[src/rtl/seq_detect_param.sv]
// ---------------------------------------------------------------------------
// seq_detect_param
//   Parametrised serial bit-pattern detector. Bits are shifted in one per
//   qualified clock (en=1). A registered one-cycle pulse on `out` flags each
//   occurrence of PATTERN, and a saturating counter tallies matches since the
//   last reset or clear. The next-state table is a KMP-style automaton that is
//   computed once at elaboration from PATTERN, so no pattern storage exists at
//   run time.
//
// Parameters
//   LEN      pattern length in bits, 2..32
//   PATTERN  pattern; PATTERN[LEN-1] is the first bit received
//   OVERLAP  1 = a match may reuse the tail of the previous occurrence
//   CNT_W    match counter width
//
// Ports
//   clk        in   1      rising-edge clock
//   rst        in   1      asynchronous reset, active-high
//   en         in   1      signal carries a valid bit this cycle
//   clr        in   1      synchronous clear of state, out and match_cnt
//   signal     in   1      serial data bit
//   out        out  1      registered match pulse
//   match_cnt  out  CNT_W  saturating match count
// ---------------------------------------------------------------------------
module seq_detect_param #(
    parameter int             LEN     = 4,
    parameter logic [LEN-1:0] PATTERN = 4'b1011,
    parameter bit             OVERLAP = 1'b1,
    parameter int             CNT_W   = 8
) (
    input  logic             clk,
    input  logic             rst,
    input  logic             en,
    input  logic             clr,
    input  logic             signal,
    output logic             out,
    output logic [CNT_W-1:0] match_cnt
);

    if (LEN < 2 || LEN > 32) begin : g_len_err
        $error("seq_detect_param: LEN must lie in 2..32");
    end

    localparam int            SW   = $clog2(LEN);
    localparam int            NS   = 1 << SW;
    localparam logic [SW-1:0] LAST = SW'(LEN - 1);

    // i-th pattern bit in arrival order (i = 0 is the first bit received).
    function automatic logic pbit(input int i);
        logic [63:0] p;
        p = 64'(PATTERN) >> (LEN - 1 - i);
        return p[0];
    endfunction

    function automatic logic [63:0] low_mask(input int k);
        return (64'd1 << k) - 64'd1;
    endfunction

    // State reached from state s on bit b. The recent history is exactly the
    // first s pattern bits followed by b, so the new state is the longest
    // suffix of that short sequence which is also a proper prefix of PATTERN.
    // A full match in non-overlapping mode restarts from zero.
    function automatic int next_st(input int s, input logic b);
        logic [63:0] seq;
        int          n;
        int          kmax;
        int          res;
        bit          found;
        seq = '0;
        for (int i = 0; i < s; i++) seq = {seq[62:0], pbit(i)};
        seq   = {seq[62:0], b};
        n     = s + 1;
        kmax  = (n < LEN) ? n : LEN - 1;
        res   = 0;
        found = 1'b0;
        if (!(n == LEN && b == pbit(s) && !OVERLAP)) begin
            for (int k = kmax; k > 0; k--) begin
                if (!found && (seq & low_mask(k)) == (64'(PATTERN) >> (LEN - k))) begin
                    res   = k;
                    found = 1'b1;
                end
            end
        end
        return res;
    endfunction

    // Elaboration-time transition and expected-bit tables. Codes at or above
    // LEN cannot be reached; they are filled with zero so indexing by the full
    // state width stays in range.
    logic [SW-1:0] nxt0 [NS];
    logic [SW-1:0] nxt1 [NS];
    logic [NS-1:0] exp_bit;

    for (genvar s = 0; s < NS; s++) begin : g_tab
        if (s < LEN) begin : g_live
            localparam logic [SW-1:0] N0 = SW'(next_st(s, 1'b0));
            localparam logic [SW-1:0] N1 = SW'(next_st(s, 1'b1));
            localparam logic          EB = pbit(s);
            assign nxt0[s]    = N0;
            assign nxt1[s]    = N1;
            assign exp_bit[s] = EB;
        end else begin : g_dead
            assign nxt0[s]    = '0;
            assign nxt1[s]    = '0;
            assign exp_bit[s] = 1'b0;
        end
    end

    // The state is a matched-prefix length rather than a set of named modes,
    // so it is kept as a plain count instead of an enum.
    logic [SW-1:0]    st, st_d;
    logic             out_d;
    logic [CNT_W-1:0] cnt_d;
    logic             hit;

    // NOTE: every variable driven here gets a default first, so no path can
    // leave a value unassigned and infer a latch.
    always_comb begin
        st_d  = st;
        out_d = 1'b0;
        cnt_d = match_cnt;
        hit   = en && (st == LAST) && (signal == exp_bit[st]);
        if (clr) begin
            st_d  = '0;
            cnt_d = '0;
        end else if (en) begin
            st_d  = signal ? nxt1[st] : nxt0[st];
            out_d = hit;
            if (hit && match_cnt != '1) cnt_d = match_cnt + 1'b1;
        end
    end

    // NOTE: registered state uses non-blocking assignments so every flop
    // samples the pre-edge values of the others.
    always_ff @(posedge clk or posedge rst) begin
        if (rst) begin
            st        <= '0;
            out       <= 1'b0;
            match_cnt <= '0;
        end else begin
            st        <= st_d;
            out       <= out_d;
            match_cnt <= cnt_d;
        end
    end

endmodule
[config.mk]
export PLATFORM = asap7
export DESIGN_NAME = seq_detect_param
export DESIGN_NICKNAME = d
export VERILOG_FILES = /design/src/rtl/seq_detect_param.sv
export SDC_FILE = /design/constraint.sdc
export NUM_CORES = 1
export LEC_CHECK = 0
export BUFFER_PORTS_ARGS = -buffer_cell BUFx2_ASAP7_75t_R
export CAP_MARGIN = 0
export CORE_UTILIZATION = 48
export CORNER = TC
export CTS_CLUSTER_SIZE = 8
export DETAILED_ROUTE_END_ITERATION = 16
export PLACE_DENSITY = 0.75
export SYNTH_ARGS = -nofsm -noshare
export SYNTH_HDL_FRONTEND = slang
export SYNTH_SLANG_ARGS = --single-unit
[constraint.sdc]
# times in ps, capacitances in fF
create_clock -name clk -period 219 [get_ports clk]
set_clock_uncertainty 5 [all_clocks]
set_input_delay 0 -clock clk [delete_from_list [all_inputs] [get_ports clk]]
set_output_delay 0 -clock clk [all_outputs]
set_load 10 [all_outputs]
-- Word-level counts from Yosys, hierarchy flattened
Cells that the tools add are included.
- bits in registers: 11
- input bits: 5
- output and inout bits: 9
- logic and storage cells: 32
- add/sub/neg operators: 1
- magnitude comparators: 2
- equal/unequal tests: 3
- multiplexer cells: 16
- bitwise gates (word level): 1
- reduce and logical (&&, ||, !) cells: 6
- operators by type and width (operator ; number):
    8-bit two-way mux ; 3
    2-bit two-way mux ; 7
    8-bit by 1-bit adder with 8-bit output (second input constant) ; 1
    2-bit binary-select mux with 2-bit select ; 2
    8-bit != test (second input constant) ; 1
    2-bit nonzero test ; 2
    3-bit >= comparator (second input constant) ; 1
    1-bit logical AND ; 3
    2-bit by 3-bit less-than comparator with 1-bit output (second input constant) ; 1
    1-bit two-way mux ; 3
    2-bit NOT with 3-bit output ; 1
    1-bit binary-select mux with 2-bit select ; 1
    2-bit == test (second input constant) ; 1
    2-bit AND reduction ; 1
    1-bit == test ; 1

-- Depth between registers and ports, before layout
Gate-level depths: netlist of the first run.
- depth in word-level cells: 8
- gate-level depth with buffers: 4
- mapped depth without buffers: 4

-- Worst setup path after synthesis of the first run
OpenSTA, ideal clock, no wires.
- path kind: reg-to-reg
- from: reg match_cnt[4]
- to: reg match_cnt[6]
- library setup time: 21.7 ps
- arrival time: 222.5 ps
- required time: 192.3 ps
- setup slack: -30.1 ps
- cell stages (with the launch flop): 5
- buffers on the path: 0
- period minus slack after synthesis: 249.1 ps
- path through: DFFASRHQNx1 -> INVx1 -> AND4x1 -> AO21x1 -> OA211x2
- word-level cells in the longest chain between the ends: 4
- elaborated cells on any way between the ends: 8
- classes of those cells: add/sub: 1; eq/ne: 1; mux: 3; reduce/logical: 3
- ends and longest elaborated chain (element ; RTL line ; source):
    start: declaration ; 37 ; output logic [CNT_W-1:0] match_cnt
    start signal: assignment ; 143 ; match_cnt <= cnt_d;
    8-bit by 1-bit adder with 8-bit output / 8-bit != test (equally long branches) ; 129 ; if (hit && match_cnt != '1) cnt_d = match_cnt + 1'b1;
    8-bit two-way mux / 1-bit logical AND (equally long branches) ; 129 ;
    8-bit two-way mux / 2-bit nonzero test (equally long branches) ; n/a ;
    8-bit two-way mux / 2-bit AND reduction (equally long branches) ; n/a ;
Parallel ways exist; a longest one is shown, timed or not. The select of a mux whose other input is x is not followed.
A chain may end at the register's enable or synchronous reset.

-- Worst setup path after layout of the first run
- from: reg st[0]
- to: reg match_cnt[3]
- word-level cells in the longest chain between the ends: 7
- elaborated cells on any way between the ends: 9
- classes of those cells: eq/ne: 2; mux: 2; reduce/logical: 5
- ends and longest elaborated chain (element ; RTL line ; source):
    start: declaration ; 111 ; logic [SW-1:0] st, st_d;
    start signal: assignment ; 141 ; st <= st_d;
    1-bit binary-select mux with 2-bit select ; 122 ; hit = en && (st == LAST) && (signal == exp_bit[st]);
    1-bit two-way mux (implied by the code) ; 122 ;
    1-bit == test ; 122 ;
    1-bit logical AND (*) ; 122 ;
    1-bit logical AND (*) ; 129 ;
    2-bit nonzero test (no line) (*) ; n/a ;
    2-bit AND reduction (no line) (*) ; n/a ;
Mark *: on every way between the ends. The rest lies on a longest branch, timed or not. The select of a mux whose other input is x is not followed.

==> results of run 1 <==
## timing repair
item                                   4_1_cts  5_1_grt
setup endpoints to repair                    3        5
pin swaps                                    7       10
setup buffers                                2        1
endpoints found under the hold margin       18        0
hold buffers                                 8        0
## report_power, final
group,switching (W),internal (W)
registers,0.000000547,0.0000334
clock network,0.0000204,0.0000185
logic,0.00000771,0.00000560
## stage by stage
stage          util (%)  area, sq um  power [W]  TNS (ps)  hold WS, ps
2_1_floorplan         -         9.67  0.0000418     -77.4        -3.40
3_3_place_gp       70.8         12.4  0.0000448         0         19.3
3_5_place_dp       70.8         12.4  0.0000449     -2.46         19.3
4_1_cts            76.8         13.4  0.0000863     -2.49         1.31
5_1_grt            77.3         13.5  0.0000897     -21.8         1.68
6_report           77.3         13.5  0.0000861     -9.22         2.60
## worst min path at each step
stage | end | slack, ps | depth (start not counted)
final | match_cnt[5] | 3 | 4
after global routing | match_cnt[5] | 2 | 4
after CTS | match_cnt[5] | 1 | 4
after detailed placement | match_cnt[6] | 19 | 2
after global placement | match_cnt[6] | 19 | 2
after floorplan | match_cnt[0] | -3 | 1
## cells in the final DEF (no fill, tap or decap)
cell	n
INVx3	1
OR4x1	5
AND5x1	2
AND4x2	1
AOI22x1	1
OR4x2	1
OR3x1	2
OR2x2	1
OA21x2	4
BUFx2	25
DFFASRHQNx1	11
AND2x2	2
AND4x1	1
AOI211x1	1
OAI21x1	1
OR5x1	2
INVx1	11
OA211x2	2
NOR2x1	3
TIEHIx1	11
INVx2	4
AND3x1	3
NOR3x1	1
AOI21x1	1
BUFx3	14
AO21x1	6
## flip-flops by register name (all words and copies together) (netlist names)
register	count
match_cnt	8
out	1
st	2
## cell type report
| type | instances | area, sq um |
|---|---|---|
| clock buffer | 4 | 0.292 |
| fill | 103 | 3.98 |
| inverter | 16 | 0.787 |
| multi-input combinational | 40 | 4.16 |
| sequential | 11 | 4.17 |
| tap | 30 | 0.875 |
| tie | 11 | 0.481 |
| timing repair buffer | 35 | 2.76 |
## critical path, cell delays in order, from the launching register on
cell         delay, ps
DFFASRHQNx1         72
INVx1               23
AND4x2              46
AND5x1              40
AO21x1              19
## cells by family (layout without fill, tap and decap cells)
logic type	count (synthesis)	in the layout	share of synthesized area [%]
and+or+nand+nor	24	24	26.5
buffers and inverters	17	55	8.89
AOI/OAI and AO/OA	16	16	18.7
DFF	11	11	45.4
other	1	11	0.476
## routing by layer
metal	vias to the layer above	part of all wire (%)	wire length, microns
M1	327	-	-
M2	442	33	69
M3	61	53	110
M4	10	11	22
M5	0	2.9	6
M6	0	0	0
M7	-	0	0
==> results.sh, run 1 <==
export IMPL_status="finished with violations"
export IMPL_violations="setup timing"
export IMPL_grt_use_m4_pct=2.96
export IMPL_die_h_microns=6.37
export IMPL_rr_startpoint="st[0]"
export IMPL_grt_usage_pct=6.80
export IMPL_rows=15
export IMPL_min_period_ps=224
export IMPL_die_x_microns=6.37
export IMPL_async_flop_share_pct=100
export IMPL_clk_latency_ps=41
export IMPL_post_cts_resized=0
export IMPL_cp_max_fo=5
export IMPL_layout_nets=123
export IMPL_path_clk_slew_ps=22
export IMPL_port_buffers=13
export IMPL_root_buffer="BUFx2"
export IMPL_grt_ovfl_total=0
export IMPL_synth_cells=69
export IMPL_ff2ff_setup_slack_ps=-5
export IMPL_start_kind="flip-flop"
export IMPL_synth_avg_cell_area_sq_um=0.133
export IMPL_setup_worst_path_start="st[0]"
export IMPL_peakVddDrop_v=0.00244
export IMPL_dp_cells=132
export IMPL_ys_ff_latch=11
export IMPL_report_final_slew_viol_count=0
export IMPL_hold_class="in -> reg"
export IMPL_post_route_period_util_pct=102
export IMPL_cts_buffers=3
export IMPL_synth_top_area_share_pct=45.4
export IMPL_finalSetupViolations=2
export IMPL_maxCapViolCount=0
export IMPL_p_per_area_nw_per_um2=6370
export IMPL_ant_nets=0
export IMPL_yosys_top_cells_area="DFFASRHQNx1 (45%), INVx1 (6.7%), AO21x1 (5.7%), OR4x1 (5.6%), OA21x2 (4.4%)"
export IMPL_use_m2_pct=12.2
export IMPL_first_global_vias=810
export IMPL_wirelength_microns=209
export IMPL_yosysMostFrequentCell="INVx1"
export IMPL_cts_tree="done"
export IMPL_diodes=0
export IMPL_place_ws_ps=-1.59
export IMPL_drive_gt1_share_pct=47.0
export IMPL_dr_total_vias=840
export IMPL_first_pass_iters=2
export IMPL_endpoint="match_cnt[3]"
export IMPL_clk_path_buf_depth=2
export IMPL_worstPathArrival_ps=242
export IMPL_use_m3_pct=15.0
export IMPL_worst_r2r_cell_count=4
export IMPL_busiest_layer="M3"
export IMPL_fin_ws_ps=-5.06
export IMPL_cp_end_kind="flip-flop"
export IMPL_area_growth_pct=47.1
export IMPL_cts_sinks=11
export IMPL_ys_seq_area_share_pct=45.4
export IMPL_worst_pin_slew_ps=97.5
export IMPL_pin_count=14
export IMPL_yosysWarnings=1
export IMPL_relSlewSlack_pct=69.5
export IMPL_via_per_inst=5.71
export IMPL_wl_per_cell_microns=1.42
export IMPL_grt_pass1_wl_microns=346
export IMPL_synth_common_cells="INVx1 (14), DFFASRHQNx1 (11), AO21x1 (6)"
export IMPL_required_ps=237
export IMPL_netlist_area_sq_um=9.19
export IMPL_remaining_drc_errors=0
export IMPL_yosysUniqueCellTypes=25
export IMPL_hpwl_microns=157
export IMPL_initial_core_util_pct=52.5
export IMPL_finalHoldViolations=0
export IMPL_crit_type="reg -> reg"
export IMPL_h_tree_depth=1
export IMPL_hp_start="clr"
export IMPL_synth_top_area_cell="DFFASRHQNx1"
export IMPL_place_gp_congestion=0.483
export IMPL_core_area_sq_um=17.5
export IMPL_drt_iter0_drc=9
export IMPL_ys_flop_type="DFFASRHQNx1"
export IMPL_layout_cells_non_filler=147
export IMPL_dieArea_sq_um=40.6
export IMPL_p_leak_nw=11.5
export IMPL_grt_max_degree=12
export IMPL_reg2reg_to="match_cnt[3]"
export IMPL_rsz0062_at_grt="yes"
export IMPL_max_freq_mhz=4460
Power figures use the tool's default switching activity.
==> run 2, diff against run 1 <==
--- a/config.mk
+++ b/config.mk
@@ -11,6 +11,7 @@
 export CORNER = TC
 export CTS_CLUSTER_SIZE = 8
 export DETAILED_ROUTE_END_ITERATION = 16
+export MAX_ROUTING_LAYER = M5
 export PLACE_DENSITY = 0.75
 export SYNTH_ARGS = -nofsm -noshare
 export SYNTH_HDL_FRONTEND = slang
==> run 2 against run 1 <==
  * The run still ends with setup timing unresolved
  * Setup slack improved by 2.1 ps
  * Design area fell by 0.65%
  * Count of clock-buffer cells in the layout did not move
  * Maximum frequency rose by 0.95%
  * Critical endpoint unchanged
  * Highest routed layer unchanged
==> results.sh, run 2 (synthesis gave the netlist of run 1 again) <==
export IMPL_setup_worst_path_start="st[0]"
export IMPL_hold_class="in -> reg"
export IMPL_drive_gt1_share_pct=46.6
export IMPL_place_area_sq_um=12.4
export IMPL_dp_cells=132
export IMPL_die_h_microns=6.37
export IMPL_violations="setup timing"
export IMPL_first_global_vias=803
export IMPL_via_per_inst=5.43
export IMPL_dr_total_vias=793
export IMPL_regMostFlops="match_cnt"
export IMPL_cp_max_fo=5
export IMPL_cts_tree="done"
export IMPL_grt_ovfl_total=0
export IMPL_required_ps=237
export IMPL_cp_end_kind="flip-flop"
export IMPL_crit_type="reg -> reg"
export IMPL_worst_r2r_cell_count=4
export IMPL_min_period_ps=222
export IMPL_clk_latency_ps=40
export IMPL_post_route_period_util_pct=101
export IMPL_whs_ps=3.30
export IMPL_ant_nets=0
export IMPL_cts_sinks=11
export IMPL_rr_startpoint="st[0]"
export IMPL_diodes=0
export IMPL_ff2ff_setup_slack_ps=-3
export IMPL_grt_pass1_wl_microns=339
export IMPL_largest_register_ffs=8
export IMPL_place_gp_congestion=0.522
export IMPL_die_x_microns=6.37
export IMPL_endpoint="match_cnt[3]"
export IMPL_postLayoutCellArea_sq_um=13.4
export IMPL_grt_usage_pct=8.51
export IMPL_remaining_drc_errors=0
export IMPL_maxCapViolCount=0
export IMPL_h_tree_depth=1
export IMPL_rows=15
export IMPL_path_cells="INVx1, AND4x2, AND5x1, AO21x1"
export IMPL_cts_buffers=3
export IMPL_worst_pin_slew_ps=96.9
export IMPL_wl_per_cell_microns=1.38
export IMPL_layout_cells_non_filler=146
export IMPL_p_leak_nw=11.3
export IMPL_relSlewSlack_pct=69.7
export IMPL_grt_max_degree=12
export IMPL_pin_count=14
export IMPL_initial_core_util_pct=52.5
export IMPL_port_buffers=13
export IMPL_reg2reg_to="match_cnt[3]"
export IMPL_first_pass_iters=3
export IMPL_p_per_area_nw_per_um2=6400
export IMPL_m4_length_microns=13
export IMPL_rsz0062_at_grt="yes"
export IMPL_layout_nets=122
export IMPL_final_cell_mix="BUFx2 (25), BUFx3 (13), INVx1 (11), DFFASRHQNx1 (11), TIEHIx1 (11)"
export IMPL_report_final_slew_viol_count=0
export IMPL_hpwl_microns=156
export IMPL_final_common_cell="BUFx2"
export IMPL_finalHoldViolations=0
export IMPL_start_kind="flip-flop"
export IMPL_core_area_sq_um=17.5
export IMPL_largestRegisters="match_cnt x8, st x2, out x1"
export IMPL_peakVddDrop_v=0.00229
export IMPL_fin_ws_ps=-2.96
export IMPL_worstPathArrival_ps=240
export IMPL_timing_setup_tns_ps=-5.55
export IMPL_crit_path_top_delay_cell="DFFASRHQNx1"
export IMPL_finalSetupViolations=3
export IMPL_post_cts_resized=0
export IMPL_cpPeakStageDelay_ps=73
export IMPL_wl_m2_microns=71
export IMPL_path_clk_slew_ps=22
export IMPL_m3_length_microns=111
export IMPL_area_growth_pct=46.2
export IMPL_drt_iter0_drc=2
export IMPL_max_freq_mhz=4510
export IMPL_power_w=0.0000859
export IMPL_clk_path_buf_depth=2
export IMPL_root_buffer="BUFx2"
export IMPL_dieArea_sq_um=40.6
export IMPL_status="finished with violations"
export IMPL_wirelength_microns=202
-- run 2: changes by cell type in the layout (fill, tap and decap cells not counted), sizes merged --
cell / change
BUF: -1
-- run 2: final cells by class --
class,count,area [sq um]
multi-input cells,40,4.16
well taps,30,0.875
tie cells,11,0.481
clock buffers,4,0.292
inverters,16,0.787
fillers,105,4.07
repair buffers,34,2.67
flip-flops and latches,11,4.17
-- run 2: routing by layer --
metal  track usage [%]  share of wire (%)  up-vias
M1                   -                  -      325
M2                12.6                 35      416
M3                14.5                 55       43
M4                1.84                6.4        9
M5                2.71                2.5        0
M6                   -                  0        0
M7                   -                  0        -
-- run 2: what timing repair did --
action,in CTS,in global routing
pin swaps,6,9
setup buffers,2,0
hold buffers,8,0
setup endpoints to repair,3,5
endpoints found under the hold margin,17,0
-- run 2: worst max-delay path: cells and delay by family (launching register included) --
kind            cells  cell delay (ps)
simple gates        2               86
flops               1               73
buf+inv             1               23
compound gates      1               18
-- run 2: power breakdown --
| part | total (W) | internal [W] | switching, W |
|---|---|---|---|
| Clock | 0.0000387 | 0.0000185 | 0.0000202 |
| Combinational | 0.0000132 | 0.00000560 | 0.00000762 |
| Sequential | 0.0000340 | 0.0000334 | 0.000000555 |
| Total | 0.0000859 | 0.0000575 | 0.0000284 |
-- run 2: worst min path at each step --
stage,from,endpoint,slack (ps),depth (start not counted)
after CTS,clr,match_cnt[5],2,4
final,clr,match_cnt[5],3,4
after detailed placement,rst,match_cnt[6],19,2
after global placement,rst,match_cnt[6],19,2
after floorplan,rst,match_cnt[0],-3,1
after global routing,clr,match_cnt[5],3,4
-- run 2: per-stage QoR --
stage / setup WS, ps / util (%)
4_1_cts: -1.34 / 76.8
2_1_floorplan: -17.9 / -
3_5_place_dp: -1.95 / 70.8
5_1_grt: -7.99 / 76.8
6_report: -2.96 / 76.8
3_3_place_gp: 0.663 / 70.8
==> run 3, diff against run 2 <==
==> config.mk (replaced) <==
export PLATFORM = asap7
export DESIGN_NAME = seq_detect_param
export DESIGN_NICKNAME = d
export VERILOG_FILES = /design/src/rtl/seq_detect_param.sv
export SDC_FILE = /design/constraint.sdc
export NUM_CORES = 1
export LEC_CHECK = 0
export ABC_CLOCK_PERIOD_IN_PS = 219
export CAP_MARGIN = 0
export CORE_UTILIZATION = 53
export CORNER = TC
export CTS_CLUSTER_SIZE = 8
export DETAILED_ROUTE_END_ITERATION = 16
export DONT_BUFFER_PORTS = 1
export MAX_ROUTING_LAYER = M5
export PLACE_DENSITY = 0.73
export SYNTH_ARGS = -nofsm -noshare
export SYNTH_HDL_FRONTEND = slang
export SYNTH_SLANG_ARGS = --single-unit
==> run 3 against run 2 <==
  * The run still ends with setup timing unresolved
  * Routed wire length is 5.9% higher
  * Global-route usage is 1.8 points higher
  * Final cell count is 1.4% higher
  * Maximum frequency is 0.76% lower
  * Clock power hardly changed
  * Non-clock buffer count is 2 higher
  * Setup slack worse by 1.7 ps
  * Largest cell class unchanged
==> results.sh, run 3 (synthesis gave the netlist of run 1 again) <==
export IMPL_port_buffers=0
export IMPL_core_area_sq_um=16.6
export IMPL_remaining_drc_errors=0
export IMPL_cts_tree="done"
export IMPL_p_per_area_nw_per_um2=6330
export IMPL_path_cells="OR4x1, OR5x1, OA211x2"
export IMPL_finalSetupViolations=2
export IMPL_report_final_slew_viol_count=0
export IMPL_wl_per_cell_microns=1.45
export IMPL_status="finished with violations"
export IMPL_die_x_microns=6.16
export IMPL_final_common_cell="BUFx3"
export IMPL_root_buffer="BUFx2"
export IMPL_post_cts_resized=0
export IMPL_hold_class="in -> async"
export IMPL_cp_end_kind="flip-flop"
export IMPL_power_w=0.0000867
export IMPL_path_clk_slew_ps=21
export IMPL_crit_type="reg -> reg"
export IMPL_dp_cells=126
export IMPL_violations="setup timing"
export IMPL_multi_input_area_sq_um=4.16
export IMPL_worstPathArrival_ps=254
export IMPL_rows=15
export IMPL_nFillCells=78
export IMPL_whs_ps=8.53
export IMPL_dieArea_sq_um=38.0
export IMPL_layout_nets=124
export IMPL_wl_m2_microns=67
export IMPL_cpPeakStageDelay_ps=72
export IMPL_seqCellArea_sq_um=4.17
export IMPL_top_layer_used="M5"
export IMPL_grt_ovfl_total=0
export IMPL_drt_iter0_drc=7
export IMPL_timing_setup_tns_ps=-7.87
export IMPL_max_freq_mhz=4470
export IMPL_utilization_pct=82.4
export IMPL_maxCapViolCount=0
export IMPL_dr_total_vias=868
export IMPL_grt_max_degree=12
export IMPL_crit_family="simple AND/OR/NAND/NOR gates"
export IMPL_die_h_microns=6.16
export IMPL_cp_max_fo=4
export IMPL_drive_gt1_share_pct=47.5
export IMPL_initial_core_util_pct=55.3
export IMPL_layout_cells_non_filler=148
export IMPL_clk_latency_ps=41
export IMPL_area_growth_pct=49.1
export IMPL_finalHoldViolations=0
export IMPL_wirelength_microns=214
export IMPL_first_pass_iters=2
export IMPL_crit_path_top_delay_cell="DFFASRHQNx1"
export IMPL_clk_path_buf_depth=2
export IMPL_h_tree_depth=1
export IMPL_worst_pin_slew_ps=95.8
export IMPL_fin_ws_ps=-4.66
export IMPL_largest_register_ffs=8
export IMPL_final_cell_mix="BUFx3 (21), BUFx2 (19), INVx1 (11), DFFASRHQNx1 (11), TIEHIx1 (11)"
export IMPL_rsz0062_at_grt="yes"
export IMPL_path_buf_inv=0
export IMPL_m4_length_microns=21
export IMPL_start_kind="flip-flop"
export IMPL_largestRegisters="match_cnt x8, st x2, out x1"
export IMPL_m3_length_microns=116
export IMPL_ff2ff_setup_slack_ps=-5
export IMPL_diodes=0
export IMPL_place_gp_congestion=0.571
export IMPL_first_global_vias=827
export IMPL_ant_nets=0
export IMPL_relSlewSlack_pct=70.1
export IMPL_pin_count=14
export IMPL_peakVddDrop_v=0.00210
export IMPL_required_ps=250
export IMPL_cts_buffers=3
export IMPL_via_per_inst=5.86
export IMPL_grt_pass1_wl_microns=351
export IMPL_grt_usage_pct=10.3
export IMPL_cts_sinks=11
export IMPL_post_route_period_util_pct=102
export IMPL_regMostFlops="match_cnt"
export IMPL_p_leak_nw=11.9
export IMPL_hpwl_microns=153
export IMPL_min_period_ps=224
run 3: changes by cell type in the layout (fill, tap and decap cells not counted):
cell	previous run	this run
BUFx3	13	21
BUFx2	25	19
run 3: layout make-up:
| cell class | count | share of cell area (%) |
|---|---|---|
| multi-input cells | 40 | 30.4 |
| clock buffers | 4 | 2.13 |
| repair buffers | 36 | 21.4 |
| flip-flops and latches | 11 | 30.5 |
| well taps | 30 | 6.39 |
| tie cells | 11 | 3.51 |
| inverters | 16 | 5.75 |
run 3: metrics by stage:
step / cell area (sq um) / setup WS (ps)
final: 13.7 / -4.66
after global routing: 13.7 / -7.90
after CTS: 13.7 / -6.30
after detailed placement: 12.0 / -4.46
after global placement: 12.0 / -5.19
after floorplan: 9.67 / -17.9
run 3: worst reg2reg max path: stages (launching register included):
cell and delay [ps]:
DFFASRHQNx1 72, OR4x1 53, OR5x1 53, OA211x2 35
run 3: power by group:
group          switching (W)  internal, W  leakage, nW
clock network      0.0000203    0.0000185        0.273
registers        0.000000552    0.0000334         1.56
logic             0.00000782   0.00000609         10.1
total              0.0000287    0.0000580         11.9
run 3: repair_timing:
action | 4_1_cts | 5_1_grt
setup buffers | 3 | 0
endpoints found under the hold margin | 22 | 1
hold buffers | 15 | 1
setup endpoints to repair | 5 | 6
pin swaps | 9 | 10
run 3: final timing paths:
path,startpoint,to,cells after the start
max in group asynchronous,rst,st[0],5
min in group clk,en,st[1],4
max reg2reg,st[0],match_cnt[6],3
min,rst,out,5
max,st[0],match_cnt[6],3
min reg2reg,match_cnt[7],match_cnt[7],2
run 3: routing by layer:
layer | vias up | global-route usage (%)
M1 | 329 | -
M2 | 466 | 14.9
M3 | 60 | 17.4
M4 | 13 | 2.13
M5 | 0 | 4.00
M6 | 0 | -
M7 | - | -
